## config.mk

```make
export PLATFORM = asap7
export DESIGN_NAME = det_session_ctrl
export DESIGN_NICKNAME = d
export VERILOG_FILES = /design/src/rtl/det_session_ctrl_pkg.sv /design/src/rtl/det_session_ctrl_pattern_matcher.sv /design/src/rtl/det_session_ctrl.sv
export SDC_FILE = /design/constraint.sdc
export NUM_CORES = 1
export LEC_CHECK = 0
export ABC_AREA = 1
export BUFFER_PORTS_ARGS = -buffer_cell BUFx3_ASAP7_75t_R
export CAP_MARGIN = 10
export CORE_MARGIN = 1.2
export CORE_UTILIZATION = 60
export CORNER = WC
export DETAILED_ROUTE_END_ITERATION = 16
export GPL_TIMING_DRIVEN = 0
export PLACE_DENSITY = 0.91
export SETUP_SLACK_MARGIN = 40.0
export SLEW_MARGIN = 20
export SYNTH_ARGS = -nofsm -noshare
export SYNTH_HDL_FRONTEND = slang
export SYNTH_SLANG_ARGS = --single-unit
```

## constraint.sdc

```tcl
# times in ps, capacitances in fF
create_clock -name clk -period 870 [get_ports clk]
set_input_delay 43.5 -clock clk [delete_from_list [all_inputs] [get_ports clk]]
set_output_delay 43.5 -clock clk [all_outputs]
set_load 2 [all_outputs]
```

## src/rtl/det_session_ctrl_pkg.sv

```systemverilog
// Shared types and default sizing for the serial pattern-detection session controller.
package det_pkg;

  localparam int DEF_PAT_W = 4;
  localparam int DEF_WIN_W = 8;
  localparam int DEF_CNT_W = 4;

  typedef enum logic [1:0] {
    IDLE = 2'b00,
    RUN  = 2'b01,
    DONE = 2'b10
  } det_state_t;

endpackage

```

## src/rtl/det_session_ctrl_pattern_matcher.sv

```systemverilog
// Overlapping serial pattern matcher: shift history, fill counter, and a registered match pulse.
module pattern_matcher
  import det_pkg::*;
#(
  parameter int PAT_W = DEF_PAT_W
) (
  input  logic             clk,
  input  logic             rstn,
  input  logic             clr,
  input  logic             shift,
  input  logic             din,
  input  logic [PAT_W-1:0] pattern,
  output logic             match,
  output logic             match_next
);

  localparam int FILL_W = $clog2(PAT_W + 1);

  // Only the newest PAT_W-1 bits need storing; the oldest bit of the
  // full history would fall off on the very next shift anyway.
  logic [PAT_W-2:0]  r_tail;
  logic [FILL_W-1:0] r_fill;
  logic              r_match;
  logic [PAT_W-1:0]  w_hist_next;
  logic              w_full_next;

  assign w_hist_next = {r_tail, din};
  assign w_full_next = (r_fill >= FILL_W'(PAT_W - 1));
  assign match_next  = shift && w_full_next && (w_hist_next == pattern);
  assign match       = r_match;

  // NOTE: reset is synchronous, so rstn is absent from the sensitivity list;
  // state uses non-blocking assignments so every flop samples pre-edge values.
  always_ff @(posedge clk) begin
    if (!rstn) begin
      r_tail  <= '0;
      r_fill  <= '0;
      r_match <= 1'b0;
    end else if (clr) begin
      r_tail  <= '0;
      r_fill  <= '0;
      r_match <= 1'b0;
    end else begin
      r_match <= match_next;
      if (shift) begin
        r_tail <= w_hist_next[PAT_W-2:0];
        if (r_fill != FILL_W'(PAT_W)) begin
          r_fill <= r_fill + FILL_W'(1);
        end
      end
    end
  end

endmodule

```

## src/rtl/det_session_ctrl.sv

```systemverilog
// Session controller: latches a detection job, runs the matcher over valid bits, reports count/timeout.
module det_session_ctrl
  import det_pkg::*;
#(
  parameter int PAT_W = DEF_PAT_W,
  parameter int WIN_W = DEF_WIN_W,
  parameter int CNT_W = DEF_CNT_W
) (
  input  logic             clk,
  input  logic             rstn,
  input  logic             start,
  input  logic [PAT_W-1:0] pattern,
  input  logic [WIN_W-1:0] win_len,
  input  logic [CNT_W-1:0] match_target,
  input  logic             din,
  input  logic             din_valid,
  output logic             busy,
  output logic             done,
  output logic             timeout,
  output logic             hit,
  output logic [CNT_W-1:0] match_cnt
);

  det_state_t       r_state;
  logic [PAT_W-1:0] r_pattern;
  logic [WIN_W-1:0] r_win_len;
  logic [CNT_W-1:0] r_target;
  logic [WIN_W-1:0] r_bit_cnt;
  logic [CNT_W-1:0] r_match_cnt;
  logic             r_timeout;
  logic             r_busy;
  logic             r_done;

  det_state_t       w_state_next;
  logic             w_start_sess;
  logic             w_shift;
  logic             w_match_next;
  logic             w_match;
  logic [CNT_W-1:0] w_cnt_inc;
  logic [WIN_W-1:0] w_bit_cnt_inc;
  logic             w_exit_match;
  logic             w_exit_win;

  assign w_start_sess  = (r_state == IDLE) && start;
  assign w_shift       = (r_state == RUN) && din_valid;
  assign w_cnt_inc     = (r_match_cnt == '1) ? r_match_cnt : r_match_cnt + CNT_W'(1);
  assign w_bit_cnt_inc = r_bit_cnt + WIN_W'(1);
  assign w_exit_match  = w_match_next && (w_cnt_inc == r_target);
  assign w_exit_win    = w_shift && (w_bit_cnt_inc == r_win_len);

  pattern_matcher #(
    .PAT_W (PAT_W)
  ) u_matcher (
    .clk        (clk),
    .rstn       (rstn),
    .clr        (w_start_sess),
    .shift      (w_shift),
    .din        (din),
    .pattern    (r_pattern),
    .match      (w_match),
    .match_next (w_match_next)
  );

  // NOTE: every always_comb output gets a default first so no latch is inferred.
  always_comb begin
    w_state_next = r_state;
    case (r_state)
      IDLE: begin
        if (start) begin
          if (match_target == '0 || win_len == '0) begin
            w_state_next = DONE;
          end else begin
            w_state_next = RUN;
          end
        end
      end
      RUN: begin
        if (w_exit_match || w_exit_win) begin
          w_state_next = DONE;
        end
      end
      DONE:    w_state_next = IDLE;
      default: w_state_next = IDLE;
    endcase
  end

  always_ff @(posedge clk) begin
    if (!rstn) begin
      r_state     <= IDLE;
      r_pattern   <= '0;
      r_win_len   <= '0;
      r_target    <= '0;
      r_bit_cnt   <= '0;
      r_match_cnt <= '0;
      r_timeout   <= 1'b0;
      r_busy      <= 1'b0;
      r_done      <= 1'b0;
    end else begin
      r_state <= w_state_next;
      r_busy  <= (w_state_next == RUN);
      r_done  <= (w_state_next == DONE);

      if (w_start_sess) begin
        r_pattern   <= pattern;
        r_win_len   <= win_len;
        r_target    <= match_target;
        r_bit_cnt   <= '0;
        r_match_cnt <= '0;
        // A zero target ends successfully even when the window is also zero.
        r_timeout   <= (match_target != '0) && (win_len == '0);
      end else if (w_shift) begin
        r_bit_cnt <= w_bit_cnt_inc;
        if (w_match_next) begin
          r_match_cnt <= w_cnt_inc;
        end
        if (!w_exit_match && w_exit_win) begin
          r_timeout <= 1'b1;
        end
      end
    end
  end

  assign busy      = r_busy;
  assign done      = r_done;
  assign timeout   = r_timeout;
  assign hit       = w_match;
  assign match_cnt = r_match_cnt;

endmodule
```

**Word-level counts from Yosys, hierarchy flattened**

Cells that the tools add are included.

- Word-level logic and storage cells: 54
- Output and inout port bits: 8
- Bits of input ports: 21
- Flip-flop bits (word level): 40

- Muxes and demuxes: 8
- Eq/ne operators: 8
- Add/sub/neg operators: 3
- Reduce and logical (&&, ||, !) cells: 21
- Bitwise logic cells: 1
- $lt $le $gt $ge: 1

Operator list:

| operator | number |
|---|---|
| $add 8x1->8 const B | 1 |
| $eq 4x4->1 | 2 |
| $eq 8x8->1 | 1 |
| $logic_and 1x1->1 | 8 |
| $logic_not 8->1 | 1 |
| $mux 2 | 3 |
| $reduce_and 2->1 | 3 |
| $add 4x1->4 const B | 1 |
| $eq 2x1->1 const B | 2 |
| $eq 4x4->1 const B | 1 |
| $logic_not 4->1 | 1 |
| $mux 4 | 1 |
| $pmux 2 s2 | 1 |
| $reduce_bool 2->1 | 2 |
| $reduce_bool 4->1 | 1 |
| $add 3x1->3 const B | 1 |
| $ge 3x2->1 const B | 1 |
| $mux 1 | 3 |
| $ne 3x3->1 const B | 1 |
| $eq 2x2->1 const B | 1 |
| $logic_not 2->1 | 1 |
| $logic_or 1x1->1 | 2 |
| $reduce_or 2->1 | 1 |
| $logic_not 1->1 | 1 |
| $not 1->1 | 1 |

**Logic depth before layout (Yosys ltp)**

Gate-level depths: netlist (run 1).

- Depth after elaboration: 10
- Mapped depth: 13

**By module**

A second synthesis (run 1) with hierarchy kept.

- Cells, all modules: 286
- Area, all modules: 34.628 sq um

By module, submodules not included:

| module | times used | cells each | area each (sq um) |
|---|---|---|---|
| det_session_ctrl | 1 | 242 | 28.723 |
| pattern_matcher | 1 | 44 | 5.905 |

**Worst setup path after synthesis (run 1)**

OpenSTA, ideal clock, no wires.

- Path type: register to register
- Start: reg r_bit_cnt[1]
- End: reg r_busy (netlist: busy)
- Setup slack: 437.8 ps
- Path buffers: 0
- Cell stages (with the launch flop): 10
- Arrival time: 402.4 ps
- Period minus slack after synthesis: 432.2 ps
- Setup time: 29.9 ps
- Data required time: 840.1 ps
- Path through: DFFHQNx1 > NOR3x2 > NAND3x2 > XOR2x1 > NOR2x1 > OAI21x1 > NOR2x1 > AOI21x1 > NAND2x1 > AOI21x1

- Word-level cells in the longest chain between the ends: 7

Ends and longest elaborated chain:

| element | line | text |
|---|---|---|
| from (decl) | det_session_ctrl.sv:28 | `logic [WIN_W-1:0] r_bit_cnt;` |
| from (signal assigned) | det_session_ctrl.sv:112 | `r_bit_cnt <= w_bit_cnt_inc;` |
| $add 8x1->8 | det_session_ctrl.sv:47 | `assign w_bit_cnt_inc = r_bit_cnt + WIN_W'(1);` |
| $eq 8x8->1 | det_session_ctrl.sv:49 | `assign w_exit_win = w_shift && (w_bit_cnt_inc == r_win_len);` |
| $logic_and 1x1->1 | det_session_ctrl.sv:49 |  |
| $logic_or 1x1->1 | det_session_ctrl.sv:78 | `if (w_exit_match \|\| w_exit_win) begin` |
| $mux 2 | det_session_ctrl.sv:78 |  |
| $pmux 2 s2 | det_session_ctrl.sv:67 | `case (r_state)` |
| $eq 2x1->1 | det_session_ctrl.sv:100 | `r_busy <= (w_state_next == RUN);` |
| to (signal assigned) | det_session_ctrl.sv:100 |  |
| to (decl) | det_session_ctrl.sv:31 | `logic r_busy;` |

No other way between the ends.
A chain may end at the register's enable or synchronous reset.

**Worst setup path in the final report (run 1)**

Same ends and word-level chain as after synthesis.

==> results of run 1 <==
==> per-stage QoR <==
step                      power (mW)   util  hold WS [ps]  setup slack, ps  instance area, µm²
after floorplan               0.0650      -          60.6              438                35.3
after global placement        0.0687  0.709          83.2              412                39.4
after detailed placement      0.0690  0.709          84.8              407                39.4
after CTS                      0.101  0.742          7.70              397                41.2
after global routing           0.104  0.742          6.19              370                41.2
final                          0.101  0.742          9.16              390                41.2
==> cells by family after synthesis <==
family	count (synthesis)	share of synthesized area
buffers and inverters	62	0.104
AO/OA/AOI/OAI	88	0.270
AND/OR/NAND/NOR	78	0.244
flip-flops	38	0.314
XOR/XNOR	15	0.0689
==> sequential cells by signal, indices dropped and copies added (netlist names) <==
name and flops:
match_cnt 4, u_matcher.r_fill 3, r_bit_cnt 8, timeout 1, r_win_len 8, r_pattern 4
r_state 1, u_matcher.match 1, busy 1, u_matcher.r_tail 3, r_target 4
==> power by group through the flow <==
| stage | Clock, mW | Sequential (mW) | Combinational, mW |
|---|---|---|---|
| floorplan | 0 | 0.0475 | 0.0175 |
| global placement | 0 | 0.0477 | 0.0210 |
| detailed placement | 0 | 0.0478 | 0.0212 |
| CTS | 0.0332 | 0.0460 | 0.0219 |
| global route | 0.0343 | 0.0462 | 0.0231 |
| finish | 0.0331 | 0.0460 | 0.0221 |
==> cell usage after synthesis, drive strengths merged <==
library cell  number
OR3                3
OR2                1
NOR2              24
AND3               7
NAND2             21
AO21              11
INV               43
NOR3               4
AND4               2
OAI21              8
BUF               19
AOI22              2
AO22               1
XNOR2              4
OR4                3
OA211             11
DFFHQN            38
NAND3              8
OAI22              1
OA21              36
XOR2              11
AND2               5
AOI21             18
==> worst paths after layout <==
path / start / to / slack (ps) / depth (start not counted)
max: r_bit_cnt[1] / busy / 390 / 9
min reg2reg: r_target[1] / r_target[1] / 83 / 1
max reg2reg: r_bit_cnt[1] / busy / 390 / 9
min: match_target[0] / r_target[0] / 9 / 4
==> layer usage <==
metal	wire length, µm	up-vias	share of wire	track usage
M1	-	998	-	-
M2	236	1304	0.38	0.177
M3	310	133	0.50	0.166
M4	56	20	0.090	0.0270
M5	20	0	0.032	0.0280
M6	0	0	0	0
M7	0	-	0	0
==> tightest hold or removal path: cells and delay by family <==
family | cells | cell delay (ps)
compound gates | 2 | 40
buf+inv | 2 | 35
==> layout make-up <==
| class | instances | area (µm²) |
|---|---|---|
| buffer | 19 | 1.57 |
| clock buffer | 8 | 1.12 |
| fill | 249 | 14.3 |
| inverter | 43 | 2.08 |
| multi-input combinational | 181 | 20.6 |
| sequential | 38 | 11.1 |
| tap | 54 | 1.57 |
| timing repair buffer | 38 | 3.18 |
==> cell usage in the layout, fill, tap and decap left out, drive strengths merged <==
| cell | Yosys | layout |
|---|---|---|
| AOI22 | 2 | 2 |
| OA21 | 36 | 36 |
| NOR2 | 24 | 24 |
| OR3 | 3 | 3 |
| BUF | 19 | 65 |
| OAI22 | 1 | 1 |
| XNOR2 | 4 | 4 |
| AOI21 | 18 | 18 |
| OA211 | 11 | 11 |
| OR2 | 1 | 1 |
| AND4 | 2 | 2 |
| OAI21 | 8 | 8 |
| DFFHQN | 38 | 38 |
| AND3 | 7 | 7 |
| AO22 | 1 | 1 |
| INV | 43 | 43 |
| NAND2 | 21 | 21 |
| NOR3 | 4 | 4 |
| AO21 | 11 | 11 |
| AND2 | 5 | 5 |
| XOR2 | 11 | 11 |
| NAND3 | 8 | 8 |
| OR4 | 3 | 3 |
==> flow_summary.toml, run 1 <==
[status]
status = "finished, final reports clean"

[die]
design.die.area_um2 = 101
fp.dieW_um = 10.1
pin_count = 29
die_h_um = 10.1
num_rows = 27
core_area_um2 = 55.5
start_util = 0.636

[clocking]
postCtsHoldBufs = 10
postCtsSetupRepairBufs = 0
clock-sinks = 38
cts-root-buf = "BUFx2"
clock_path_buffers = 2
numCtsBuffers = 5
cts_tree = "built"
clk_pin_slew_ps = 57
clock_latency_ps = 81
htree_levels = 2
cts_resized = 0

[power_and_ir_drop]
p_comb_frac = 0.218
p_sw_mw = 0.0268
swShare = 0.265
seq_power_share = 0.455
pwr-share-clk = 0.327
power.density_nw_per_um2 = 2460
p_leak_nw = 534
ir_drop_v = 0.000714
internal_power_mw = 0.0738

[global_route]
grt_max_degree = 13
grt.total_usage = 0.0820
grt_pass1_wl_um = 1070
grt-ovfl-total = 0
grt_pass1_vias = 2373

[critical_path]
crit_path_cell_trace = "NOR3x2 > NAND3x2 > XOR2x1 > NOR2x1 > OAI21x1 > NOR2x1 > AOI21x1 > NAND2x1 > AOI21x1"
slowest_delay_ps = 132
crit_family = "simple AND/OR/NAND/NOR gates"
cp.required_ps = 929
start_kind = "flip-flop"
critPathKind = "reg -> reg"
cp_slowest_cell = "DFFHQNx1"
worstPathMaxFanout = 6
arrival_ps = 539
cp-end-kind = "flip-flop"
cp.buffers_inverters = 0

[drt]
drc = 0
wl_per_cell_um = 1.64
first_pass_iters = 4
drt-total-wl_um = 625
vias_per_cell = 6.44
dr.first_iter.drc_count = 33
final_antenna_net_count = 0
dr_total_vias = 2455

[sta]
maxSlewViolCount = 0
slew_headroom = 0.639
setup-violations-final = 0
fmaxAchievable_mhz = 2080
fin_crit_ps = 480
hold_violations = 0
grt_setup_unrepaired = "no"
period_share = 0.552
tightest_slew_ps = 115
setup_tns_ps = 0
skew_ps = 8.54

[logic_synthesis]
synth_nets = 302
yosys_warnings = 1
synth.distinct_cells = 33
synth.top_cell.area_share = 0.314
synth-seq-cells = 38
netlist_area_um2 = 35.3
syn_inst = 281
synth_area_per_cell_um2 = 0.126
yosysSeqAreaShare = 0.314
yosys.area.top_type = "DFFHQNx1"
yosys-top-cells-area = "DFFHQNx1 31%, OA21x2 10%, AOI21x1 5.9%"

[layout]
syn2layout_area_growth_pct = 16.6
final_cells = 381
drive_gt1_frac = 0.459
nets = 347
n_antenna_cell = 0

[place]
port-buffer-count = 28
post-place-cells = 363
place_congestion = 0.552
dp_hpwl_um = 485

[flow_run]
cap_violations = 0

[min_path]
hp-class = "in -> reg"
Note: power is estimated with default switching activity, not from simulation.
==> inputs of run 2 (changes only) <==
CORE_UTILIZATION = 53   (was 60)
PLACE_DENSITY = 0.86   (was 0.91)
clock period = 390 ps   (was 870 ps; I/O delays follow)
==> run 2 against run 1 <==
The flow now finishes with violations (setup timing). Sequential power grew 120%. First-iteration DRC count shrank 24%. Clock power grew 42%.
==> flow_summary.toml, run 2 (same netlist as run 1, synthesis figures left out) <==
[sta]
period_share = 1.13
skew_ps = 10.4
hold_violations = 0
setup-violations-final = 14
maxSlewViolCount = 0
fin_ws_ps = -52.4
tightest_slew_ps = 106
fin_crit_ps = 442
fmaxAchievable_mhz = 2260
slew_headroom = 0.669
grt_setup_unrepaired = "yes"

[die]
die_h_um = 10.6
pin_count = 29
core_area_um2 = 63.4
num_rows = 29
design.die.area_um2 = 112
start_util = 0.557
fp.dieW_um = 10.6

[critical_path]
cp.required_ps = 450
worstPathMaxFanout = 4
critPathKind = "reg -> reg"
r2r_cells = 11
reg2reg_slack_ps = -52
r2r_end = "busy"
rr_startpoint = "r_bit_cnt[1]"
cp-end-kind = "flip-flop"
start_kind = "flip-flop"
arrival_ps = 502

[drt]
wl_m3_um = 422
routed-wl-m4_um = 77
final_antenna_net_count = 0
dr.first_iter.drc_count = 25
wl_per_cell_um = 1.85
drc = 0
dr_total_vias = 2748
drt-total-wl_um = 792
wl_m2_um = 261
first_pass_iters = 4
vias_per_cell = 6.41

[layout]
fillers = 269
multiInputGateArea_um2 = 20.9
layout_common_cells = "55 x BUFx2, 38 x BUFx3, 36 x OA21x2, 36 x DFFHQNx1, 33 x INVx1"
largest_registers = "r_bit_cnt x8, r_win_len x8"
final_cells = 429
syn2layout_area_growth_pct = 29.1
drive_gt1_frac = 0.547
final_common_cell = "BUFx2"
seqCellArea_um2 = 11.1
nets = 391
n_antenna_cell = 0

[clocking]
clk_pin_slew_ps = 61
htree_levels = 2
cts-root-buf = "BUFx2"
clock_path_buffers = 2
numCtsBuffers = 5
clock_latency_ps = 82
clock-sinks = 38
cts_tree = "built"

[global_route]
grt_max_degree = 13
grt_pass1_vias = 2656
grt.total_usage = 0.0835
grt_pass1_wl_um = 1200
grt-ovfl-total = 0

[flow_run]
cap_violations = 0

[status]
status = "finished with violations"
violations = "setup timing"

[place]
dp_hpwl_um = 509
post-place-cells = 367
port-buffer-count = 28
place_congestion = 0.539

[power_and_ir_drop]
finalPower_mw = 0.212
p_leak_nw = 620
power.density_nw_per_um2 = 4640
ir_drop_v = 0.00182

[min_path]
hp-class = "in -> reg"
holdPathStages = 3
hold_start = "win_len[0]"
holdPathEnd = "r_win_len[0]"
[run 2: power breakdown]
| group | total (mW) | switching [mW] | leakage [nW] | internal, mW |
|---|---|---|---|---|
| registers | 0.102 | 0.00501 | 103 | 0.0972 |
| clock network | 0.0469 | 0.0312 | 8.72 | 0.0157 |
| logic | 0.0623 | 0.0279 | 508 | 0.0339 |
| total | 0.212 | 0.0641 | 620 | 0.147 |
[run 2: repair_timing]
item,CTS,global route
hold buffers,25,2
setup endpoints to repair,34,30
pin swaps,9,8
gates resized for setup,19,20
hold endpoints to repair,16,2
setup buffers,15,12
[run 2: per-layer routing]
metal  share of wire  GRT usage  vias up
M7                 0          0        -
M6                 0          0        0
M5             0.038     0.0260        0
M4             0.097     0.0247       28
M3              0.53      0.186      154
M2              0.33      0.164     1481
M1                 -          -     1085
[run 2: cell type report]
| cell class | count | share of cell area |
|---|---|---|
| multi-input cells | 181 | 0.458 |
| clock buffers | 6 | 0.0105 |
| well taps | 58 | 0.0371 |
| flip-flops and latches | 38 | 0.244 |
| repair buffers | 82 | 0.151 |
| plain buffers | 19 | 0.0486 |
| clock inverters | 2 | 0.00320 |
| inverters | 43 | 0.0473 |
[run 2: how the worst max path moves through the flow]
stage	startpoint	end	cells past startpoint	slack, ps
2_1_floorplan	r_bit_cnt[1]	busy	10	-39
3_3_place_gp	r_bit_cnt[1]	busy	9	-65
3_5_place_dp	r_bit_cnt[1]	busy	9	-77
4_1_cts	r_bit_cnt[1]	busy	11	-52
5_1_grt	r_bit_cnt[0]	busy	11	-71
6_report	r_bit_cnt[1]	busy	11	-52
[run 2: critical path: stages, from the launching register on]
cell and delay, ps:
DFFHQNx2 131, NOR2x2 34, NAND2x1 36, OAI21x1 39, AOI21x1 27, NOR2x1 21, NOR2x1 22, OAI21x1 18
NOR2x1 21, AOI21x1 30, NAND2x1 22, AOI21x1 20
[run 2: metrics by stage]
step                instance area (µm²)  setup slack, ps  setup TNS (ps)   util  hold slack (ps)
detailed placement                 39.6            -77.2            -281  0.624             61.4
global route                       45.6            -71.4            -644  0.719             2.99
finish                             45.6            -52.4            -353  0.719             5.45
global placement                   39.6            -65.4            -219  0.624             60.7
CTS                                43.8            -52.0            -157  0.691             2.84
floorplan                          35.5            -39.0            -110      -             36.6
==> inputs of run 3 (changes only) <==
HOLD_SLACK_MARGIN = 8.0   (was default)
==> run 3 against run 2 <==
The flow still finishes with violations (setup timing). Final area rose by 0.16%. Worst hold slack improved by 3.1 ps. Clock skew rose by 1.3 ps.
==> flow_summary.toml, run 3 (same netlist as run 1, synthesis figures left out) <==
[global_route]
grt-ovfl-total = 0
grt_max_degree = 13
grt_pass1_wl_um = 1200
grt.total_usage = 0.0838
grt_pass1_vias = 2661

[critical_path]
cp.required_ps = 451
slowest_delay_ps = 103
critPathKind = "reg -> reg"
cp_slowest_cell = "DFFHQNx1"
rr_startpoint = "match_cnt[0]"
worstPathMaxFanout = 4
cp-startpoint = "match_cnt[0]"
cp-end-kind = "flip-flop"
crit_path_cell_trace = "NOR2x2 > NAND2x2 > INVx2 > NAND2x2 > NAND2x1 > XOR2x2 > NAND2x1 > NOR3x1 > AOI21x1 > NAND2x1 > AOI21x1"
cp.buffers_inverters = 1
start_kind = "flip-flop"
worst_path_most_repeated_cell = "NAND2x1"
arrival_ps = 505
crit_family = "simple AND/OR/NAND/NOR gates"

[min_path]
hold_start = "match_target[3]"
hp-class = "in -> reg"

[clocking]
clk_pin_slew_ps = 60
clock_latency_ps = 82
clock_path_buffers = 2
htree_levels = 2
numCtsBuffers = 5
cts-root-buf = "BUFx2"
clock-sinks = 38
cts_tree = "built"

[drt]
dr_total_vias = 2809
drc = 0
wl_m2_um = 259
first_pass_iters = 3
wl_m3_um = 423
routed-wl-m4_um = 79
final_antenna_net_count = 0
drt-total-wl_um = 792
wl_per_cell_um = 1.84
dr.first_iter.drc_count = 38
vias_per_cell = 6.53

[die]
die_h_um = 10.6
fp.dieW_um = 10.6
num_rows = 29
design.die.area_um2 = 112
start_util = 0.557
pin_count = 29
core_area_um2 = 63.4

[sta]
maxSlewViolCount = 0
slew_headroom = 0.635
hold_violations = 0
skew_ps = 11.8
setup_tns_ps = -371
period_share = 1.14
tightest_slew_ps = 117
fin_ws_ps = -53.7
setup-violations-final = 15
fmaxAchievable_mhz = 2250
grt_setup_unrepaired = "yes"
fin_crit_ps = 444

[layout]
drive_gt1_frac = 0.548
layout_common_cells = "56 x BUFx2, 38 x BUFx3, 36 x OA21x2, 36 x DFFHQNx1, 33 x INVx1"
nets = 392
fillers = 271
final_common_cell = "BUFx2"
syn2layout_area_growth_pct = 29.3
stdcell_area_um2 = 45.7
n_antenna_cell = 0
largest_registers = "r_bit_cnt x8, r_win_len x8"

[power_and_ir_drop]
power.density_nw_per_um2 = 4650
ir_drop_v = 0.00188
p_sw_mw = 0.0648
seq_power_share = 0.482
p_leak_nw = 620
finalPower_mw = 0.212
p_comb_frac = 0.294
pwr-share-clk = 0.224
swShare = 0.305
internal_power_mw = 0.147

[place]
dp_hpwl_um = 509
place_congestion = 0.539
placed_cell_area_um2 = 39.6
port-buffer-count = 28

[status]
status = "finished with violations"
violations = "setup timing"

[flow_run]
cap_violations = 0
==> run 3: cell type report <==
type / count / area (µm²) / share of cell area
Sequential cell: 38 / 11.1 / 0.243
Clock inverter: 2 / 0.146 / 0.00319
Timing Repair Buffer: 83 / 6.98 / 0.153
Multi-Input combinational cell: 181 / 20.9 / 0.458
Buffer: 19 / 2.22 / 0.0485
Inverter: 43 / 2.16 / 0.0472
Clock buffer: 6 / 0.481 / 0.0105
Tap cell: 58 / 1.69 / 0.0370
==> run 3: timing repair <==
action,in CTS,in global routing
endpoints found under the hold margin,19,0
gates cloned,0,0
hold buffers,28,0
gates resized for setup,19,20
setup endpoints to repair,34,30
setup buffers,15,12
pin swaps,9,8
==> run 3: worst paths after layout <==
check | slack [ps] | end | depth (start not counted)
hold reg to reg | 83 | r_target[1] | 1
setup reg to reg | -54 | busy | 11
hold / removal | 9 | r_target[3] | 5
setup / recovery | -54 | busy | 11
==> run 3: power by group through the flow <==
| stage | combinational, mW | sequential [mW] | clock (mW) |
|---|---|---|---|
| floorplan | 0.0390 | 0.106 | 0 |
| global placement | 0.0470 | 0.106 | 0 |
| detailed placement | 0.0477 | 0.106 | 0 |
| CTS | 0.0551 | 0.102 | 0.0472 |
| global route | 0.0649 | 0.103 | 0.0502 |
| finish | 0.0624 | 0.102 | 0.0477 |
==> run 3: layer usage <==
layer	GRT usage	vias up	share of wire
M1	-	1087	-
M2	0.164	1503	0.33
M3	0.187	190	0.53
M4	0.0258	29	0.10
M5	0.0260	0	0.037
M6	0	0	0
M7	0	-	0
==> run 3: metrics by stage <==
stage	util	hold WS (ps)	cells	setup slack, ps
2_1_floorplan	-	36.6	281	-39.0
3_3_place_gp	0.624	60.7	367	-65.4
3_5_place_dp	0.624	61.4	367	-77.2
4_1_cts	0.695	8.99	418	-52.0
5_1_grt	0.720	9.16	430	-66.1
6_report	0.720	8.59	430	-53.7
==> run 3: worst reg2reg max path, delay by kind of cell, from the launching register on <==
kind            cells  stage delay, ps
buf+inv             1              22
simple gates        7             194
flops               1             103
compound gates      2              54
xor+xnor            1              50
